$ cat src/rtl/countdown_timer.sv
// countdown_timer: loadable, pausable prescaled down-counter with a sticky done flag.
// Define COUNTDOWN_AUTO_RELOAD_EN to reload from the last loaded value on expiry instead of stopping.
module countdown_timer #(
    parameter int WIDTH    = 32,
    parameter int PRESCALE = 100000
) (
    input  logic             clk,
    input  logic             reset_n,
    input  logic             load,
    input  logic [WIDTH-1:0] load_value,
    input  logic             start,
    input  logic             pause,
    input  logic             ack,
    output logic [WIDTH-1:0] count,
    output logic             tick,
    output logic             running,
    output logic             done
);
    localparam int PW = PRESCALE > 1 ? $clog2(PRESCALE) : 1;
    localparam logic [PW-1:0] PRE_MAX = PW'(PRESCALE - 1);

    typedef enum logic [1:0] {IDLE, RUN, PAUSED, EXPIRED} state_t;

    state_t           state_q, state_d;
    logic [WIDTH-1:0] count_q, count_d, reload_q, reload_d;
    logic [PW-1:0]    pre_q, pre_d;
    logic             tick_q, tick_d, done_q, done_d;
    logic             tick_now;

    assign tick_now = (state_q == RUN) && (pre_q == PRE_MAX) && (count_q != '0);

    always_comb begin
        state_d  = state_q;
        count_d  = count_q;
        reload_d = reload_q;
        pre_d    = pre_q;
        done_d   = done_q;
        tick_d   = 1'b0;
        if (load) begin
            count_d  = load_value;
            reload_d = load_value;
            pre_d    = '0;
            done_d   = 1'b0;
            state_d  = IDLE;
        end else begin
            case (state_q)
                IDLE: begin
                    if (start) begin
                        if (count_q != '0) begin
                            state_d = RUN;
                            pre_d   = '0;
                        end else begin
                            state_d = EXPIRED;
                            done_d  = 1'b1;
                        end
                    end
                end
                RUN: begin
                    pre_d = pre_q + 1'b1;
                    if (ack) done_d = 1'b0;
                    if (tick_now) begin
                        pre_d   = '0;
                        tick_d  = 1'b1;
                        count_d = count_q - 1'b1;
                        if (count_q == WIDTH'(1)) begin
                            done_d = 1'b1;
`ifdef COUNTDOWN_AUTO_RELOAD_EN
                            if (reload_q != '0) count_d = reload_q;
                            else state_d = EXPIRED;
`else
                            state_d = EXPIRED;
`endif
                        end
                    end
                    // an expiry on the same edge outranks the pause request
                    if (pause && !ack && state_d == RUN) state_d = PAUSED;
                end
                PAUSED: begin
                    if (start && !ack && !pause) state_d = RUN;
                end
                EXPIRED: begin
                    if (ack) begin
                        state_d = IDLE;
                        done_d  = 1'b0;
                    end
                end
                default: state_d = IDLE;
            endcase
        end
    end

    always_ff @(posedge clk or negedge reset_n) begin
        if (!reset_n) begin
            state_q  <= IDLE;
            count_q  <= '0;
            reload_q <= '0;
            pre_q    <= '0;
            tick_q   <= 1'b0;
            done_q   <= 1'b0;
        end else begin
            state_q  <= state_d;
            count_q  <= count_d;
            reload_q <= reload_d;
            pre_q    <= pre_d;
            tick_q   <= tick_d;
            done_q   <= done_d;
        end
    end

    assign count   = count_q;
    assign tick    = tick_q;
    assign done    = done_q;
    assign running = (state_q == RUN);
endmodule

$ cat config.mk
export PLATFORM = ihp-sg13g2
export DESIGN_NAME = countdown_timer
export DESIGN_NICKNAME = d
export VERILOG_FILES = /design/src/rtl/countdown_timer.sv
export SDC_FILE = /design/constraint.sdc
export NUM_CORES = 1
export LEC_CHECK = 0
export BUFFER_PORTS_ARGS = -buffer_cell sg13g2_buf_2
export CORE_MARGIN = 20
export CORE_UTILIZATION = 60
export DETAILED_ROUTE_END_ITERATION = 8
export PLACE_DENSITY = 0.87
export SYNTH_ARGS = -nofsm -noshare
export SYNTH_HDL_FRONTEND = slang
export SYNTH_SLANG_ARGS = --single-unit
$ cat constraint.sdc
create_clock -name clk -period 3.55 [get_ports clk]
set_input_delay 0.355 -clock clk [delete_from_list [all_inputs] [get_ports clk]]
set_output_delay 0.355 -clock clk [all_outputs]
set_load 0.005 [all_outputs]
==> results of run 1 <==
cells by family after synthesis:
group                     after synthesis
and+or+nand+nor                       171
AOI/OAI and AO/OA                      86
DFF                                    53
buffers and inverters                  37
xor gates and xnor gates               17
muxes                                  14
layer usage:
metal,part of all wire,wire length (microns)
Metal2,0.51,6130
Metal3,0.45,5380
Metal4,0.033,391
Metal5,0,0
tightest hold or removal path, delay by kind of cell:
family / cells / cell delay [ns]
buffers and inverters: 1 / 0.06
AOI/OAI and AO/OA: 1 / 0.04
and+or+nand+nor: 1 / 0.04
sequential cells by signal (all words and copies together) (netlist names):
signal,flops
count,32
done,1
pre_q,17
state_q,2
tick,1
layout by cell type (no fill, tap or decap), drive strengths merged:
master  netlist  final
xor2          1      1
nand3b        3      3
o21ai        38     38
or4           6      6
inv          16     19
xnor2        16     16
and4          1      1
buf          21    112
a22oi         3      3
a21o         13     13
dfrbpq       53     53
nand2        26     26
nor2         21     21
nand4         9      9
and2          3      3
or3           3      3
nor3         23     23
nand3        11     11
a221oi        1      1
mux2         14     14
a21oi        31     31
or2          17     17
nor4         23     23
nand2b       20     20
nor2b         5      5
cell type report:
cell class                      instances  area (sq um)
Inverter                               16          87.1
Clock buffer                            9           131
Multi-Input combinational cell        288          3020
Clock inverter                          3          16.3
Timing Repair Buffer                  103           878
Fill cell                             439          2620
Sequential cell                        53          2600
how the worst min path moves through the flow:
stage	from	endpoint	slack, ns
5_1_grt	load_value[9]	count[9]	0.27
3_5_place_dp	pre_q[4]	pre_q[4]	0.32
6_report	load_value[20]	count[20]	0.29
2_1_floorplan	pre_q[4]	pre_q[4]	0.28
4_1_cts	load_value[20]	count[20]	0.28
3_3_place_gp	pre_q[11]	pre_q[11]	0.32
power by group:
| part | internal (mW) | switching, mW | total (mW) |
|---|---|---|---|
| combinational | 0.0679 | 0.0683 | 0.136 |
| clock | 0.0961 | 0.123 | 0.219 |
| sequential | 0.840 | 0.0286 | 0.868 |
==> flow_summary_export.csv, run 1 <==
group,metric,value,unit
clock_network,cts_tree,"built",
synthesis,yosysUniqueCellTypes,35,
power_and_ir_drop,power,1.22,mW
sta,drv_fanout,0,
global_routing,grt_start_max_net_pins,9,
sta,fin_hold_ws,0.287,ns
sta,slew_headroom,0.799,
power_and_ir_drop,vdd_drop_max,3.31,mV
worst_setup_path,cp.arrival,2.13,ns
synthesis,synth_top_area_frac,0.440,
sta,grt_setup_unrepaired,"false",
global_routing,grt.metal2_usage,0.215,
finish,fin_util,0.720,
synthesis,synth_mux_area_frac,0.0430,
sta,finalClockSkew,0.00924,ns
route,viasPerCell,6.53,
clock_network,clock-sinks,53,
worst_setup_path,cp_max_fo,7,
global_routing,grt.overflow.total,0,
worst_setup_path,crit_path_start,"pre_q[0]",
route,dr.pass1.iters,4,
global_routing,grt_pass1_wl,19000,microns
sta,slew_viol_final,0,
synthesis,ys.flop_type,"dfrbpq_1",
flow_run,max_cap_violations,0,
synthesis,synthTopCellsByArea,"dfrbpq_1 (44%), o21ai_1 (5.8%), a21oi_1 (4.8%)",
worst_setup_path,cp_slowest_cell,"dfrbpq_1",
finish,areaGrowthSynthToFinish,13.9,%
clock_network,clock_latency,0.23,ns
die,ioPinCount,73,
place,dpl.hpwl,9570,microns
route,via_count,3083,
clock_network,postCtsSetupBuffers,0,
finish,fin_cells,472,
die,floorplan.initialDensity,0.632,
place,dp_slack,1.56,ns
synthesis,yosysWarnings,1,
global_routing,grt_pass1_vias,3091,
finish,drive_above_1_share,0.206,
synthesis,synth_compound_gate_area_share,0.142,
status,status,"finished clean",
worst_setup_path,cpPeakStageDelay,0.25,ns
synthesis,synth_comb_area_leader,"simple AND/OR/NAND/NOR gates",
synthesis,synth.most_common_cell,"dfrbpq_1",
sta,worstMarginPinSlew,0.504,ns
worst_hold_path,hold_class,"input pin to flip-flop",
place,gp_congestion,0.540,
clock_network,cts-resized-gates,0,
clock_network,clk_pin_slew_worst_paths,0.05,ns
die,core-area,0.00934,sq mm
place,dpl.cell_count,460,
place,placed_area,0.00658,sq mm
worst_setup_path,reg2reg_slack,1.55,ns
power_and_ir_drop,p_per_area,182,mW/mm^2
sta,setup-violations-final,0,
synthesis,yosysTopAreaCell,"dfrbpq_1",
synthesis,synthesis.area_per_instance,15.6,sq um
synthesis,yosys.area_share.simple,0.284,
worst_setup_path,reg2reg_depth,9,
worst_hold_path,min_path_cells,3,
power_and_ir_drop,p_leak,199,nW
route,routed_wl,11900,microns
place,port_buffers,72,
die,die_area,0.0194,sq mm
synthesis,synth_seq_area_share,0.440,
worst_setup_path,startpoint_type,"flip-flop",
route,wl_per_cell,25.2,microns
worst_setup_path,cp_num_buf_inv,3,
finish,num_antenna_cells,0,
synthesis,ys_ff_latch,53,
synthesis,synth_xor_area_frac,0.0418,
die,die_w,139,microns
die,num_rows,25,
global_routing,grt_usage,0.0847,
global_routing,top_usage_layer,"Metal2",
sta,worst_slack,1.55,ns
sta,fmax,499,MHz
synthesis,synth_nets,416,
route,antenna_left,0,
sta,setup_tns,0,ns
worst_setup_path,r2r-start,"pre_q[0]",
die,die_h,139,microns
clock_network,cts_hold_buf,0,
sta,hold_viol,0,
finish,nNetsFinal,509,
route,drt_iter0_markers,228,
sta,timing.final.crit_share,0.565,
synthesis,netlist_area,0.00590,sq mm
worst_setup_path,worstSetupPathType,"flip-flop to flip-flop",
clock_network,cts-root-buf,"buf_4",
global_routing,use_metal4,0,
global_routing,antenna_found_initial,0,
clock_network,cts_max_level,3,
worst_setup_path,critical_path.top_delay_family,"simple AND/OR/NAND/NOR gates",
synthesis,synthCells,378,
worst_setup_path,crit_top_cell,"buf_1",
worst_setup_path,cp.required,3.67,ns
global_routing,grt_use_metal3,0.134,
die,num_tap_cells,0,
clock_network,cts.path.max_buffers,2,
worst_setup_path,endpoint_kind,"flip-flop",
worst_setup_path,path_depth,9,
finish,design_area,0.00672,sq mm
sta,fin_crit,2.00,ns
clock_network,numCtsBuffers,9,
worst_setup_path,cp-endpoint,"count[23]",
worst_setup_path,path_cells,"and4_1, and2_1, nand3_1, buf_1, buf_1, buf_1, nor4_1, mux2_1, a21o_1",
route,drc_errors,0,
worst_setup_path,timing.rr.end,"count[23]",
synthesis,synth_common_cells,"dfrbpq_1 (53), o21ai_1 (38), a21oi_1 (31), nand2_1 (26), nor2_1 (21)",
Note: power is estimated with default switching activity, not from simulation.
==> run 2, diff against run 1 <==
- CORE_UTILIZATION: 60 -> 51
- PLACE_DENSITY: 0.87 -> 0.79
- clock period: 3.55 -> 1.7 ns (I/O delays scaled with it)
==> flow_summary_export.csv, run 2 (synthesis results as in run 1) <==
group,metric,value,unit
finish,nNetsFinal,535,
route,wl_per_cell,24.8,microns
sta,drv_fanout,0,
sta,worstMarginPinSlew,0.377,ns
global_routing,grt_usage,0.0761,
die,die_area,0.0218,sq mm
die,floorplan.initialDensity,0.540,
sta,setup-violations-final,0,
power_and_ir_drop,vdd_drop_max,4.51,mV
worst_setup_path,reg2reg_slack,0.08,ns
sta,slew_headroom,0.849,
route,via_count,3150,
sta,slew_viol_final,0,
route,antenna_left,0,
sta,timing.final.crit_share,0.952,
die,num_rows,27,
finish,fin_util,0.637,
place,gp_congestion,0.544,
power_and_ir_drop,p_per_area,370,mW/mm^2
worst_hold_path,hold_class,"input pin to flip-flop",
finish,drive_above_1_share,0.223,
die,ioPinCount,73,
sta,finalClockSkew,0.00817,ns
clock_network,cts_tree,"built",
worst_setup_path,endpoint_kind,"flip-flop",
die,core-area,0.0109,sq mm
status,status,"finished clean",
clock_network,cts_max_level,3,
route,routed_wl,12300,microns
clock_network,cts.path.max_buffers,2,
finish,fin_cells,498,
clock_network,clock_latency,0.23,ns
global_routing,antenna_found_initial,0,
finish,largest_reg_flops,32,
finish,design_area,0.00696,sq mm
global_routing,grt.overflow.total,0,
global_routing,grt_pass1_wl,19300,microns
finish,num_antenna_cells,0,
worst_setup_path,cp.arrival,1.72,ns
clock_network,cts-root-buf,"buf_4",
sta,setup_tns,0,ns
global_routing,grt_start_max_net_pins,9,
sta,fin_hold_ws,0.102,ns
sta,fin_crit,1.62,ns
clock_network,cts_hold_buf,0,
route,viasPerCell,6.33,
finish,areaGrowthSynthToFinish,17.9,%
clock_network,clock-sinks,53,
worst_setup_path,worstSetupPathType,"flip-flop to flip-flop",
clock_network,clk_pin_slew_worst_paths,0.05,ns
route,drt_iter0_markers,248,
clock_network,numCtsBuffers,9,
die,die_h,148,microns
worst_setup_path,startpoint_type,"flip-flop",
finish,num-fill-cells,581,
finish,final_cell_mix,"buf_2 (83), dfrbpq_1 (53), buf_1 (44)",
die,die_w,148,microns
route,drc_errors,0,
worst_setup_path,cp.required,1.81,ns
finish,layout_commonest_cell,"buf_2",
place,dpl.hpwl,9710,microns
sta,hold_viol,0,
route,dr.pass1.iters,4,
global_routing,grt_pass1_vias,3113,
place,dpl.cell_count,478,
power_and_ir_drop,p_leak,279,nW
sta,grt_setup_unrepaired,"false",
worst_setup_path,cp_max_fo,7,
place,placed_area,0.00673,sq mm
place,port_buffers,72,
die,num_tap_cells,0,
sta,fmax,618,MHz
flow_run,max_cap_violations,0,
## run 2: metrics by stage
step                      total power [mW]  worst slack, ns
after global placement                2.11           0.0551
after floorplan                       1.97            0.255
after detailed placement              2.12           0.0165
after CTS                             2.58         0.000840
after global routing                  2.66          0.00337
final                                 2.57           0.0821
## run 2: worst max-delay path, cell delays in order, from the launching register on
cell and delay (ns):
dfrbpq_1 0.24, and4_1 0.21, and2_1 0.17, nand3_1 0.12, buf_2 0.12, buf_2 0.10
nor3_1 0.27, a21o_1 0.16, mux2_1 0.11
## run 2: repair_timing
item | 4_1_cts | 5_1_grt
setup buffers | 3 | 5
gates resized for setup | 0 | 2
endpoints found under the setup margin | 5 | 24
pin swaps | 1 | 4
## run 2: layout make-up
cell class / count / area [sq um] / area share
clock buffer: 9 / 131 / 0.0188
clock inverter: 3 / 16.3 / 0.00235
multi-input combinational: 288 / 3030 / 0.435
sequential: 53 / 2600 / 0.373
inverter: 16 / 87.1 / 0.0125
timing repair buffer: 129 / 1100 / 0.158
## run 2: worst paths after layout
check	cells after the start	start	endpoint
worst max-delay path	8	pre_q[2]	count[15]
worst min register to register	2	pre_q[4]	pre_q[4]
max in group asynchronous	3	reset_n	pre_q[14]
worst max register to register	8	pre_q[2]	count[15]
worst min-delay path	3	load_value[12]	count[12]
min in group asynchronous	1	reset_n	count[3]
## run 2: power by group
group / switching [mW] / internal [mW]
clock network: 0.269 / 0.201
registers: 0.0540 / 1.75
logic: 0.149 / 0.148
total: 0.472 / 2.10
## run 2: per-layer routing
layer   global-route usage  wire [microns]
Metal3               0.122            5370
Metal5                   0               0
Metal2               0.191            6530
Metal4                   0             430
==> run 3, diff against run 2 <==
- BUFFER_PORTS_ARGS: -buffer_cell sg13g2_buf_2 -> not set
- CORE_UTILIZATION: 51 -> 57
- DONT_BUFFER_PORTS: not set -> 1
- PLACE_DENSITY: 0.79 -> 0.87
- clock period: 1.7 -> 1.45 ns (I/O delays scaled with it)
==> flow_summary_export.csv, run 3 (synthesis results as in run 1) <==
group,metric,value,unit
sta,timing.final.crit_share,1.02,
global_routing,grt_usage,0.0826,
clock_network,clk_pin_slew_worst_paths,0.05,ns
sta,drv_fanout,0,
status,violations,"negative hold slack, negative setup slack",
worst_setup_path,cp.arrival,1.59,ns
status,status,"finished, violations left",
die,core-area,0.00995,sq mm
clock_network,clock-sinks,53,
finish,multi_input_area,0.00327,sq mm
die,floorplan.initialDensity,0.593,
sta,fmax,679,MHz
sta,fin_hold_ws,-0.0193,ns
global_routing,grt.overflow.total,0,
worst_setup_path,worstSetupPathType,"flip-flop to flip-flop",
sta,setup-violations-final,4,
worst_setup_path,reg2reg_slack,-0.02,ns
route,drc_errors,0,
worst_setup_path,cp.required,1.56,ns
global_routing,grt_pass1_wl,18900,microns
finish,areaGrowthSynthToFinish,20.1,%
worst_setup_path,endpoint_kind,"flip-flop",
worst_hold_path,hold_class,"input pin to flip-flop",
die,die_w,142,microns
route,viasPerCell,6.68,
sta,setup_tns,-0.0634,ns
finish,largest_reg_flops,32,
worst_setup_path,timing.rr.end,"count[15]",
sta,fin_crit,1.47,ns
finish,fin_util,0.713,
worst_hold_path,whs_endpoint,"pre_q[6]",
route,dr.pass1.iters,4,
route,drt_iter0_markers,250,
power_and_ir_drop,vdd_drop_max,4.22,mV
finish,fin_cells,472,
place,dpl.hpwl,9230,microns
finish,seqCellArea,0.00260,sq mm
die,num_tap_cells,0,
power_and_ir_drop,p_leak,227,nW
clock_network,clock_latency,0.23,ns
sta,worstMarginPinSlew,0.312,ns
route,antenna_left,0,
worst_setup_path,startpoint_type,"flip-flop",
die,num_rows,26,
die,die_area,0.0201,sq mm
worst_setup_path,cp_max_fo,8,
route,via_count,3153,
finish,nNetsFinal,509,
sta,worst_slack,-0.0226,ns
place,gp_congestion,0.535,
finish,layout_commonest_cell,"buf_1",
sta,finalClockSkew,0.00904,ns
clock_network,cts-root-buf,"buf_4",
sta,grt_setup_unrepaired,"true",
sta,hold_viol,3,
place,port_buffers,0,
global_routing,grt_pass1_vias,2968,
clock_network,numCtsBuffers,9,
worst_hold_path,hp-start,"load",
die,die_h,142,microns
clock_network,cts_tree,"built",
power_and_ir_drop,p_per_area,421,mW/mm^2
route,wl_per_cell,27.7,microns
worst_setup_path,r2r-start,"count[5]",
sta,slew_viol_final,0,
finish,drive_above_1_share,0.167,
die,ioPinCount,73,
global_routing,grt_start_max_net_pins,74,
finish,num-fill-cells,432,
finish,final_cell_mix,"buf_1 (71), dfrbpq_1 (51), o21ai_1 (38)",
clock_network,cts_max_level,3,
route,routed_wl,13100,microns
place,dpl.cell_count,436,
sta,slew_headroom,0.876,
global_routing,antenna_found_initial,0,
flow_run,max_cap_violations,0,
finish,num_antenna_cells,0,
worst_hold_path,min_path_cells,1,
clock_network,cts.path.max_buffers,2,
worst_setup_path,reg2reg_depth,8,
## run 3: cell count changes in the layout (fill, tap and decap cells not counted), moves of 8 or more
cell	delta
buf_1	+27
buf_2	-72
dlygate4sd3_1	+10
nor3_1	-8
nor3_2	+8
nor4_1	-15
nor4_2	+15
## run 3: worst max path at each step
stage | cells after the start | endpoint | slack (ns) | startpoint
floorplan | 8 | count[27] | 0.005 | count[0]
global placement | 8 | done | -0.02 | pre_q[14]
detailed placement | 8 | count[12] | -0.05 | count[8]
CTS | 8 | count[6] | -0.0005 | count[8]
global route | 8 | count[15] | -0.09 | count[5]
finish | 8 | count[15] | -0.02 | count[5]
## run 3: per-stage QoR
step / area (sq um) / worst slack [ns] / hold slack (ns) / power, mW
2_1_floorplan: 5900 / 0.00527 / 0.242 / 2.31
3_3_place_gp: 6300 / -0.0168 / 0.242 / 2.37
3_5_place_dp: 6300 / -0.0470 / 0.239 / 2.39
4_1_cts: 6550 / -0.000506 / 0.000789 / 2.94
5_1_grt: 7090 / -0.0887 / -0.00382 / 3.07
6_report: 7090 / -0.0226 / -0.0193 / 2.98
## run 3: area by class of cell
| cell class | instances | area share |
|---|---|---|
| multi-input combinational | 288 | 0.462 |
| sequential | 53 | 0.367 |
| timing repair buffer | 103 | 0.139 |
| clock buffer | 9 | 0.0184 |
| inverter | 16 | 0.0123 |
| clock inverter | 3 | 0.00230 |
## run 3: critical path: stages (launching register included)
cell	delay, ns
dfrbpq_2	0.20
nor4_2	0.18
nand3_1	0.17
buf_2	0.13
nor4_2	0.18
buf_4	0.20
or4_2	0.10
a21o_1	0.10
mux2_1	0.09
## run 3: report_power, final
part | switching (mW) | internal (mW)
combinational | 0.173 | 0.155
sequential | 0.0368 | 2.06
clock | 0.327 | 0.236
total | 0.537 | 2.45
## run 3: per-layer routing
metal / up-vias / wire length, microns / GRT usage
Metal3: 123 / 5420 / 0.123
Metal1: 1572 / - / -
Metal4: 0 / 714 / 0.000943
Metal2: 1458 / 6960 / 0.219
Metal5: - / 0 / 0
## run 3: timing repair
item	CTS	global route
hold endpoints to repair	7	7
gates resized for setup	4	45
pin swaps	3	33
hold buffers	3	7
endpoints found under the setup margin	17	51
setup buffers	3	12
